==> src/rtl/decoder_priority_3to8_ack_pkg.sv <==
// Shared types and helpers for the priority-encoder acknowledge decoder.
package decoder_priority_3to8_ack_pkg;

    typedef enum logic [1:0] {
        IDLE   = 2'd0,
        ASSERT = 2'd1,
        GUARD  = 2'd2
    } state_t;

    localparam logic [7:0] ALL_INACTIVE = 8'hFF;

    // The encoder presents its index active-low; recover the plain index.
    function automatic logic [2:0] code_to_idx(input logic [2:0] code_);
        return ~code_;
    endfunction

endpackage

==> src/rtl/decoder_priority_3to8_ack_decoder_3to8.sv <==
// Combinational 3-to-8 decoder with active-low enable and active-low one-hot output.
module decoder_3to8
    import decoder_priority_3to8_ack_pkg::*;
(
    input  logic       en_,
    input  logic [2:0] idx,
    output logic [7:0] onehot_
);

    // NOTE: every output of a combinational block gets a default first so no latch is inferred.
    always_comb begin
        onehot_ = ALL_INACTIVE;
        if (!en_) begin
            onehot_[idx] = 1'b0;
        end
    end

endmodule

==> src/rtl/decoder_priority_3to8_ack.sv <==
// Acknowledge side of the 8-to-3 priority encoder link: timed active-low one-hot ack
// with a guard interval, abort on enable release, and a saturating completed-ack counter.
module decoder_priority_3to8_ack
    import decoder_priority_3to8_ack_pkg::*;
#(
    parameter int ACK_CYCLES   = 4,
    parameter int GUARD_CYCLES = 2,
    parameter int COUNT_W      = 8
) (
    input  logic               clk,
    input  logic               reset,
    input  logic               enable_in_,
    input  logic [2:0]         code_i_,
    input  logic               group_signal_i_,
    output logic [7:0]         signal_o_,
    output logic               group_signal_o_,
    output logic               ready_o,
    output logic               busy_o,
    output logic               done_o,
    output logic [COUNT_W-1:0] ack_count_o
);

    localparam int MAX_T   = (ACK_CYCLES > GUARD_CYCLES) ? ACK_CYCLES : GUARD_CYCLES;
    localparam int TIMER_W = $clog2(MAX_T + 1);

    localparam logic [TIMER_W-1:0] ACK_LOAD   = TIMER_W'(ACK_CYCLES - 1);
    localparam logic [TIMER_W-1:0] GUARD_LOAD =
        (GUARD_CYCLES > 0) ? TIMER_W'(GUARD_CYCLES - 1) : '0;
    localparam logic [COUNT_W-1:0] COUNT_MAX  = '1;

    state_t             state, state_next;
    logic [TIMER_W-1:0] timer, timer_next;
    logic [2:0]         idx, idx_next;
    logic               count_inc;
    logic [7:0]         signal_next;

    always_comb begin
        state_next = state;
        timer_next = timer;
        idx_next   = idx;
        count_inc  = 1'b0;
        case (state)
            IDLE: begin
                if (!enable_in_ && !group_signal_i_) begin
                    state_next = ASSERT;
                    idx_next   = code_to_idx(code_i_);
                    timer_next = ACK_LOAD;
                end
            end
            ASSERT: begin
                // Abort outranks expiry: a released enable never completes the ack.
                if (enable_in_) begin
                    state_next = IDLE;
                    timer_next = '0;
                end else if (timer == '0) begin
                    count_inc = 1'b1;
                    if (GUARD_CYCLES > 0) begin
                        state_next = GUARD;
                        timer_next = GUARD_LOAD;
                    end else begin
                        state_next = IDLE;
                    end
                end else begin
                    timer_next = timer - 1'b1;
                end
            end
            GUARD: begin
                if (enable_in_ || timer == '0) begin
                    state_next = IDLE;
                    timer_next = '0;
                end else begin
                    timer_next = timer - 1'b1;
                end
            end
            default: begin
                state_next = IDLE;
                timer_next = '0;
            end
        endcase
    end

    // Decode from the next state so the registered line tracks state with no extra cycle.
    decoder_3to8 u_decoder_3to8 (
        .en_     (state_next != ASSERT),
        .idx     (idx_next),
        .onehot_ (signal_next)
    );

    // NOTE: sequential state uses non-blocking assignments so every register samples pre-edge values.
    always_ff @(posedge clk) begin
        if (reset) begin
            state       <= IDLE;
            timer       <= '0;
            idx         <= '0;
            signal_o_   <= ALL_INACTIVE;
            ack_count_o <= '0;
        end else begin
            state     <= state_next;
            timer     <= timer_next;
            idx       <= idx_next;
            signal_o_ <= signal_next;
            if (count_inc && ack_count_o != COUNT_MAX) begin
                ack_count_o <= ack_count_o + 1'b1;
            end
        end
    end

    assign group_signal_o_ = (state != ASSERT);
    assign ready_o         = (state == IDLE);
    assign busy_o          = (state == ASSERT) || (state == GUARD);
    assign done_o          = (state == ASSERT) && (timer == '0);

endmodule

==> config.mk <==
export PLATFORM = ihp-sg13g2
export DESIGN_NAME = decoder_priority_3to8_ack
export DESIGN_NICKNAME = d
export VERILOG_FILES = /design/src/rtl/decoder_priority_3to8_ack_pkg.sv /design/src/rtl/decoder_priority_3to8_ack_decoder_3to8.sv /design/src/rtl/decoder_priority_3to8_ack.sv
export SDC_FILE = /design/constraint.sdc
export NUM_CORES = 1
export LEC_CHECK = 0
export BUFFER_PORTS_ARGS = -buffer_cell sg13g2_buf_2
export CAP_MARGIN = 20
export CORE_MARGIN = 20
export CORE_UTILIZATION = 41
export DETAILED_ROUTE_END_ITERATION = 8
export HOLD_SLACK_MARGIN = 0.12
export PLACE_DENSITY = 0.72
export SYNTH_ARGS = -nofsm -noshare
export SYNTH_HDL_FRONTEND = slang
export SYNTH_SLANG_ARGS = --single-unit
==> constraint.sdc <==
create_clock -name clk -period 1.2 [get_ports clk]
set_input_delay 0.24 -clock clk [delete_from_list [all_inputs] [get_ports clk]]
set_output_delay 0.24 -clock clk [all_outputs]
set_load 0.005 [all_outputs]
# Word level (Yosys, flattened, before mapping)
# Cells that the tools add are included.
[totals]
reg_bits = 24
latchBits = 0
ram_bits = 0
mem_bits_ro = 0
out_inout_bits = 20
word_cells = 45
n_memories = 0
[classes]
add_sub_neg = 2
n_mul = 0
div = 0
order_cmp = 2
n_eq_ne = 6
shifts = 0
muxes = 17
n_bitwise = 2
reduce_logical = 11
[ops]
columns = ["cell", "n"]
rows = [
  ["$mux W3", 6],
  ["$pmux W3 S3", 1],
  ["$add A8 B1 Y8 const B", 1],
  ["$mux W2", 4],
  ["$ne A8 B8 Y1 const B", 1],
  ["$not A8 Y8", 1],
  ["$ne A2 B1 Y1 const B", 3],
  ["$pmux W2 S3", 1],
  ["$logic_and A1 B1 Y1", 4],
  ["$lt A3 B4 Y1 const B", 1],
  ["$mux W1", 4],
  ["$demux W1 S3", 1],
  ["$ge A3 B1 Y1 const B", 1],
  ["$logic_not A3 Y1", 1],
  ["$not A3 Y3", 1],
  ["$sub A3 B1 Y3 const B", 1],
  ["$eq A2 B1 Y1 const B", 1],
  ["$eq A2 B2 Y1 const B", 1],
  ["$logic_not A1 Y1", 2],
  ["$logic_not A2 Y1", 1],
  ["$logic_or A1 B1 Y1", 2],
  ["$reduce_or A2 Y1", 1],
]

# Longest topological paths before layout
# Gate-level depths: netlist of run 1.
[depth]
depth_word = 9
ltp_mapped = 5
depth_no_buf = 4

# Cells and area by module
# A second synthesis of run 1 with hierarchy kept.
[hier_totals]
hier_cells = 135
area_unflattened_um2 = 2204.5
[modules_own_cells]
columns = ["mod", "n_inst", "cells_per_inst", "area_per_inst_um2"]
rows = [
  ["decoder_priority_3to8_ack", 1, 122, 2093.8],
  ["decoder_3to8", 1, 13, 110.7],
]

# Worst setup path before layout of run 1
# OpenSTA, ideal clock, no wires.
[synth_path]
kind = "input to register"
startpoint = "input port enable_in_"
endpoint = "register signal_o_[2]"
t_arrival_ns = 0.947
required_ns = 1.078
slack_ns = 0.131
cell_stages = 5
cell_sequence = "buf_8 nor4_2 or2_1 and3_2 nand2_1"
[synth_between]
elab_chain_len = 9
word_cells_on_any_way = 17
classes_between = "order compare (2); eq/ne (1); mux (8); bitwise (1); reduce/logical (5)"
[synth_rtl]
columns = ["item", "line", "rtl"]
rows = [
  ["start, declared", "decoder_priority_3to8_ack.sv:12", "input logic enable_in_,"],
  ["$logic_not A1 Y1", "decoder_priority_3to8_ack.sv:44", "if (!enable_in_ && !group_signal_i_) begin"],
  ["$logic_and A1 B1 Y1", "decoder_priority_3to8_ack.sv:44", ""],
  ["$mux W3", "decoder_priority_3to8_ack.sv:44", ""],
  ["$mux W3", "decoder_priority_3to8_ack.sv:42", "case (state)"],
  ["$lt A3 B4 Y1 (not written as such) or $ge A3 B1 Y1 (tied branches)", "decoder_priority_3to8_ack_decoder_3to8.sv:14", "onehot_[idx] = 1'b0;"],
  ["$logic_and A1 B1 Y1 (not written as such)", "decoder_priority_3to8_ack_decoder_3to8.sv:14", ""],
  ["$mux W1 (not written as such)", "decoder_priority_3to8_ack_decoder_3to8.sv:14", ""],
  ["$demux W1 S3", "decoder_priority_3to8_ack_decoder_3to8.sv:14", ""],
  ["$not A8 Y8 (no line)", "n/a", ""],
  ["end signal, assigned", "decoder_priority_3to8_ack.sv:101", "signal_o_ <= signal_next;"],
  ["end, declared", "decoder_priority_3to8_ack.sv:15", "output logic [7:0] signal_o_,"],
]
# Several ways; a longest one is shown, not always the timed one.
# A chain may end at the register's enable or synchronous reset.

# Final worst setup path of run 1
[layout_path]
startpoint = "register state[1]"
endpoint = "register ack_count_o[6]"
[layout_between]
elab_chain_len = 3
[layout_rtl]
columns = ["item", "line", "rtl"]
rows = [
  ["start, declared", "decoder_priority_3to8_ack.sv:31", "state_t state, state_next;"],
  ["start signal, assigned", "decoder_priority_3to8_ack.sv:98", "state <= state_next;"],
  ["$eq A2 B1 Y1", "decoder_priority_3to8_ack.sv:42", ""],
  ["$mux W1", "decoder_priority_3to8_ack.sv:42", ""],
  ["$logic_and A1 B1 Y1", "decoder_priority_3to8_ack.sv:102", "if (count_inc && ack_count_o != COUNT_MAX) begin"],
  ["end signal, assigned", "decoder_priority_3to8_ack.sv:103", "ack_count_o <= ack_count_o + 1'b1;"],
  ["end, declared", "decoder_priority_3to8_ack.sv:20", "output logic [COUNT_W-1:0] ack_count_o"],
]
# Every way passes these cells.

==> results.txt, run 1 <==
I/O Buffers - 26
Post-route Metal2 wirelength - 2110 µm
Worst slew pin tran - 0.317 ns
Main flop type after synthesis - dfrbpq_1
# fillers - 304
Net switching power - 234 µW
Tap Cells - 0
Initial antenna violation count - 0
Synth Register Bits - 24
Hold_ws - 0.215 ns
Synthesis-to-finish area growth - 22.0%
Switch share - 0.157
Dpl ws - 0.0467 ns
Clock slew at reported path FFs - 0.05 ns
Fmax - 884 MHz
Final setup margin - 0.0694 ns
Mean post-synth cell area - 17.5 µm²
DRC - 0
Syn. warnings - 1
Post-CTS Hold Buffers - 0
Vias - 992
Share of layout cells above drive strength 1 - 0.206
Die X - 114 µm
Synth Instances - 127
Worst setup SP type - flip-flop
Max VDD drop - 4.49 mV
DRT Wirelength - 3780 µm
P_int - 1.26 mW
Final core occ - 0.544
Worst path depth - 4
Largest net degree at the start of global routing - 9
R2R depth - 4
Worst slew margin - 0.873
Status - complete, no violations
WL Metal3 - 1640 µm
Row count - 18
Tcrit/Tclk final - 0.942
Leak pwr - 149 nW
Worst Setup Path Type - flip-flop to flip-flop
MaxCap Viol Count - 0
CP max-delay cell - nor4_2
Starting Density - 0.446
Clk Latency, worst-skew pair - 0.19 ns
Clock power frac - 0.214
RSZ-0062 raised after global routing - true
Highest cell delay on the worst timing path - 0.26 ns
Critical path, cell by cell - nand2b_2, nor4_2, nand3_1, a221oi_1
Root Buffer - buf_4
Initial DRC count - 81
Dpl hpwl - 3040 µm
First-pass GRT wire length - 6170 µm
Chip Height - 114 µm
Seq pwr share - 0.717
CP required - 1.26 ns
Gate power share - 0.069
Metal4 WL - 36 µm
Pwr per Cell Area - 550 nW/µm²
Buf+Inv Stages, Crit Path - 0
Worst Skew - 0.00507 ns
Hold WC Path Type - input port to flip-flop
Layout Nets - 198
Vias/cell - 5.25
Mapped Area - 2230 µm²
Min cycle time layout - 1.13 ns
Max FO, Critical Path - 8
Vias in the first global route - 1,008
Overflow after GRT - 0
Sequential fraction of the synthesis area - 0.528
GRT Overall Usage - 0.0441
Final Max Tran Viols - 0
Critical Path End Type - flip-flop
H-tree lvl count - 2
Pins over their fanout limit - 0
Antenna diodes - 0
TritonCTS Buffers - 5
Worst-case clock buffer depth - 2
Final Setup Violations - 0
RD Place Congestion - 0.495
TritonRoute pass-1 iters - 4
CTS tree - built
Top-Level Pins - 27
CORE AREA - 5000 µm²
CP Data Arrival Time - 1.19 ns
Hold path depth - 2
Count of different cell masters after synthesis - 29
Clk sink count - 24
DR WL/cell - 20.0 µm
Setup TNS - 0 ns
Final Hold Viols - 0
Family with the most delay on the worst path - simple AND/OR/NAND/NOR gates
Max layer used - Metal4
Die ar. - 12,900 µm²
DRT antenna net count - 0
[worst paths after layout]
kind,startpoint,end,slack (ns)
setup reg to reg,state[1],ack_count_o[6],0.07
hold / removal,reset,ack_count_o[6],0.22
hold reg to reg,timer[2],timer[2],0.30
setup / recovery,state[1],ack_count_o[6],0.07
[layout by cell type (no fill, tap or decap), drive strengths merged, types with 2 or more instances in the layout]
| master | n |
|---|---|
| inv | 6 |
| nor3 | 7 |
| mux2 | 4 |
| or2 | 2 |
| a21oi | 10 |
| nand3b | 3 |
| nand2b | 4 |
| buf | 44 |
| nor4 | 3 |
| nand4 | 5 |
| and4 | 3 |
| and3 | 3 |
| nor2b | 4 |
| o21ai | 7 |
| dfrbpq | 24 |
| nor2 | 13 |
| nand2 | 13 |
| nand3 | 5 |
| tiehi | 24 |
[sequential cells by signal, summed over array words and instances, names as in the netlist]
register and count:
timer 3, idx 3, state 2, ack_count_o 8
signal_o_ 8
[area by class of cell]
type | instances | area, µm² | share of cell area
clock buffers | 5 | 72.6 | 0.0267
inverters | 6 | 32.7 | 0.0120
multi-input cells | 91 | 931 | 0.343
flip-flops and latches | 24 | 1180 | 0.433
tie cells | 24 | 174 | 0.0641
repair buffers | 39 | 330 | 0.122
[metrics by stage]
stage,std cells,area [µm²],total power [mW]
2_1_floorplan,150,2390,1.16
3_3_place_gp,181,2620,1.18
3_5_place_dp,181,2620,1.18
4_1_cts,186,2690,1.50
5_1_grt,189,2720,1.55
6_report,189,2720,1.49
[power by group through the flow]
stage	sequential (mW)	clock [mW]	combinational, mW
floorplan	1.08	0	0.0748
global placement	1.08	0	0.0985
detailed placement	1.08	0	0.0996
CTS	1.07	0.331	0.100
global route	1.07	0.360	0.117
finish	1.07	0.320	0.102
[Yosys cell counts, types with 2 or more instances]
master | number | area, µm²
a21oi_1 | 10 | 90.7
nor2b_1 | 4 | 36.3
mux2_2 | 2 | 39.9
nand3_1 | 5 | 45.4
nand2b_1 | 3 | 27.2
buf_8 | 2 | 47.2
nand2_1 | 13 | 94.3
mux2_1 | 2 | 36.3
nor2_1 | 13 | 94.3
nand4_1 | 5 | 54.4
and4_1 | 3 | 43.5
buf_4 | 2 | 29.0
dfrbpq_1 | 24 | 1180
nor4_2 | 3 | 65.3
and3_1 | 2 | 25.4
nor3_1 | 7 | 63.5
inv_1 | 6 | 32.7
o21ai_1 | 7 | 63.5
nand3b_1 | 3 | 38.1
or2_1 | 2 | 18.1
[per-layer routing]
| layer | up-vias | track usage |
|---|---|---|
| Metal1 | 564 | - |
| Metal2 | 418 | 0.117 |
| Metal3 | 10 | 0.0658 |
| Metal4 | 0 | 0 |
| Metal5 | - | 0 |
[kinds of logic (layout without fill, tap and decap cells)]
logic type | count (synthesis) | after routing | synth area share
AOI/OAI and AO/OA | 19 | 19 | 0.0815
buffers and inverters | 11 | 50 | 0.0522
other | 1 | 24 | 0.00326
DFF | 24 | 24 | 0.528
xor gates and xnor gates | 1 | 1 | 0.00652
and+or+nand+nor | 67 | 67 | 0.294
muxes | 4 | 4 | 0.0342
[timing repair]
item | 4_1_cts | 5_1_grt
gates resized for setup | 0 | 1
endpoints found under the hold margin | 0 | 0
setup endpoints to repair | 0 | 2
setup buffers | 0 | 3
No activity file was read; power rests on OpenSTA's default activity.
==> run 2, diff against run 1 <==
- RECOVER_POWER: not set -> 100
==> run 2 against run 1 <==
Clock power about the same. Global-route usage unchanged. Sequential cell count unchanged. Setup slack worse by 0.0033 ns. Critical endpoint unchanged. Largest power group unchanged.
==> results.txt, run 2 (synthesized netlist as in run 1, its figures left out) <==
Max VDD drop - 4.49 mV (about the same)
Register Area - 1180 µm² (unchanged)
Final Setup Violations - 0 (unchanged)
Worst-case clock buffer depth - 2 (unchanged)
Overflow after GRT - 0 (unchanged)
GRT Overall Usage - 0.0441 (unchanged)
Clk sink count - 24 (unchanged)
Commonest cells after routing, fill and taps aside - buf_1, dfrbpq_1, tiehi, nand2_1, nor2_1
Share of layout cells above drive strength 1 - 0.122 (-0.0847)
Dpl hpwl - 3040 µm (unchanged)
Critical Path End Type - flip-flop
CTS tree - built
Critical path, cell by cell - nand2b_2, nor4_2, nand3_1, a221oi_1
I/O Buffers - 26 (unchanged)
Largest net degree at the start of global routing - 9 (unchanged)
Final Max Tran Viols - 0 (unchanged)
Initial DRC count - 72 (-11%)
Vias/cell - 5.30 (+1.0%)
Top-Level Pins - 27 (unchanged)
DRT antenna net count - 0 (unchanged)
Hold Crit Start - reset
Family with the most delay on the worst path - simple AND/OR/NAND/NOR gates
Highest cell delay on the worst timing path - 0.26 ns (about the same)
Final Hold Viols - 0 (unchanged)
Gr busiest metal - Metal2
Root Buffer - buf_4
CP max-delay cell - nor4_2
Pwr per Cell Area - 555 nW/µm² (+1.0%)
TritonRoute pass-1 iters - 4 (unchanged)
Most common cell after layout, fill and taps aside - buf_1
Layout Nets - 198 (unchanged)
Row count - 18 (unchanged)
DRC - 0 (unchanged)
DRT Wirelength - 3770 µm (-0.24%)
Hold WC Path Type - input port to flip-flop
CP Data Arrival Time - 1.19 ns (about the same)
Clk Latency, worst-skew pair - 0.19 ns (about the same)
Area of the multi-input gates - 931 µm² (unchanged)
RD Place Congestion - 0.495 (unchanged)
Max FO, Critical Path - 8 (unchanged)
Buf+Inv Stages, Crit Path - 0 (unchanged)
CORE AREA - 5000 µm² (unchanged)
GR Util Metal2 - 0.117 (unchanged)
Die ar. - 12,900 µm² (unchanged)
First-pass GRT wire length - 6170 µm (unchanged)
Die X - 114 µm (unchanged)
Tcrit/Tclk final - 0.945 (+0.00276)
WL Metal3 - 1650 µm (+0.55%)
Worst slew pin tran - 0.317 ns (unchanged)
Worst Setup Path Type - flip-flop to flip-flop
H-tree lvl count - 2 (unchanged)
# fillers - 312 (+2.6%)
Metal3 Resource Use GR - 0.0658 (unchanged)
Vias - 1,002 (+1.0%)
Antenna diodes - 0 (unchanged)
Clock slew at reported path FFs - 0.05 ns (about the same)
MaxCap Viol Count - 0 (unchanged)
Fmax - 882 MHz (-0.29%)
Leak pwr - 149 nW (about the same)
RSZ-0062 raised after global routing - true
Worst r2r src - state[1]
Metal4 WL - 38 µm (+5.6%)
Post-route Metal2 wirelength - 2090 µm (-0.95%)
Chip Height - 114 µm (unchanged)
Initial antenna violation count - 0 (unchanged)
Crit path from - state[1]
Starting Density - 0.446 (unchanged)
Vias in the first global route - 1,008 (unchanged)
Status - complete, no violations
Final core occ - 0.538 (-0.00581)
Worst slew margin - 0.873 (unchanged)
TritonCTS Buffers - 5 (unchanged)
Worst setup SP type - flip-flop
Regs by FF count - ack_count_o: 8 flops, signal_o_: 8 flops
DR WL/cell - 20.0 µm (-0.24%)
Worst Skew - 0.00507 ns (unchanged)
Pins over their fanout limit - 0 (unchanged)
Metal4 Resource Use GR - 0 (unchanged)
Post-route total power - 1.49 mW (about the same)
Min cycle time layout - 1.13 ns (+0.00331 ns)
Post-CTS Hold Buffers - 0 (unchanged)
Synthesis-to-finish area growth - 20.7%
CP required - 1.26 ns (about the same)
FF-to-FF setup slack - 0.07 ns (about the same)
Tap Cells - 0 (unchanged)
## run 2: through the flow
stage                     cell area [µm²]  hold WS (ns)  cells  worst slack (ns)  TNS (ns)
after global placement               2620         0.279    181             0.102         0
after global routing                 2690         0.211    189           -0.0215   -0.0350
after detailed placement             2620         0.290    181            0.0467         0
final                                2690         0.216    189            0.0661         0
after floorplan                      2390         0.258    150             0.131         0
after CTS                            2690         0.206    186            0.0102         0
## run 2: metal layers
| layer | part of all wire | up-vias |
|---|---|---|
| Metal3 | 0.44 | 12 |
| Metal4 | 0.010 | 0 |
| Metal5 | 0 | - |
| Metal2 | 0.55 | 426 |
| Metal1 | - | 564 |
## run 2: repair_timing
| action | CTS | global route |
|---|---|---|
| resized for setup | 0 | 1 |
| setup endpoints to repair | 0 | 2 |
| setup buffers | 0 | 3 |
## run 2: final cells by class
type | instances | share of cell area
Tie cell | 24 | 0.0648
Inverter | 6 | 0.0122
Multi-Input combinational cell | 91 | 0.346
Clock buffer | 5 | 0.0270
Timing Repair Buffer | 39 | 0.112
Sequential cell | 24 | 0.438
## run 2: final timing paths
check,to,cells past startpoint
min,ack_count_o[6],2
max,ack_count_o[6],4
min reg2reg,timer[2],2
max reg2reg,ack_count_o[6],4
## run 2: worst reg2reg max path: stages, from the launching register on
cell      delay, ns
dfrbpq_1       0.25
nand2b_2       0.20
nor4_2         0.26
nand3_1        0.13
a221oi_1       0.16
## run 2: power by group
part           internal (mW)  switching [mW]
Combinational         0.0415          0.0598
Sequential              1.06         0.00750
Clock                  0.154           0.167
Total                   1.26           0.234
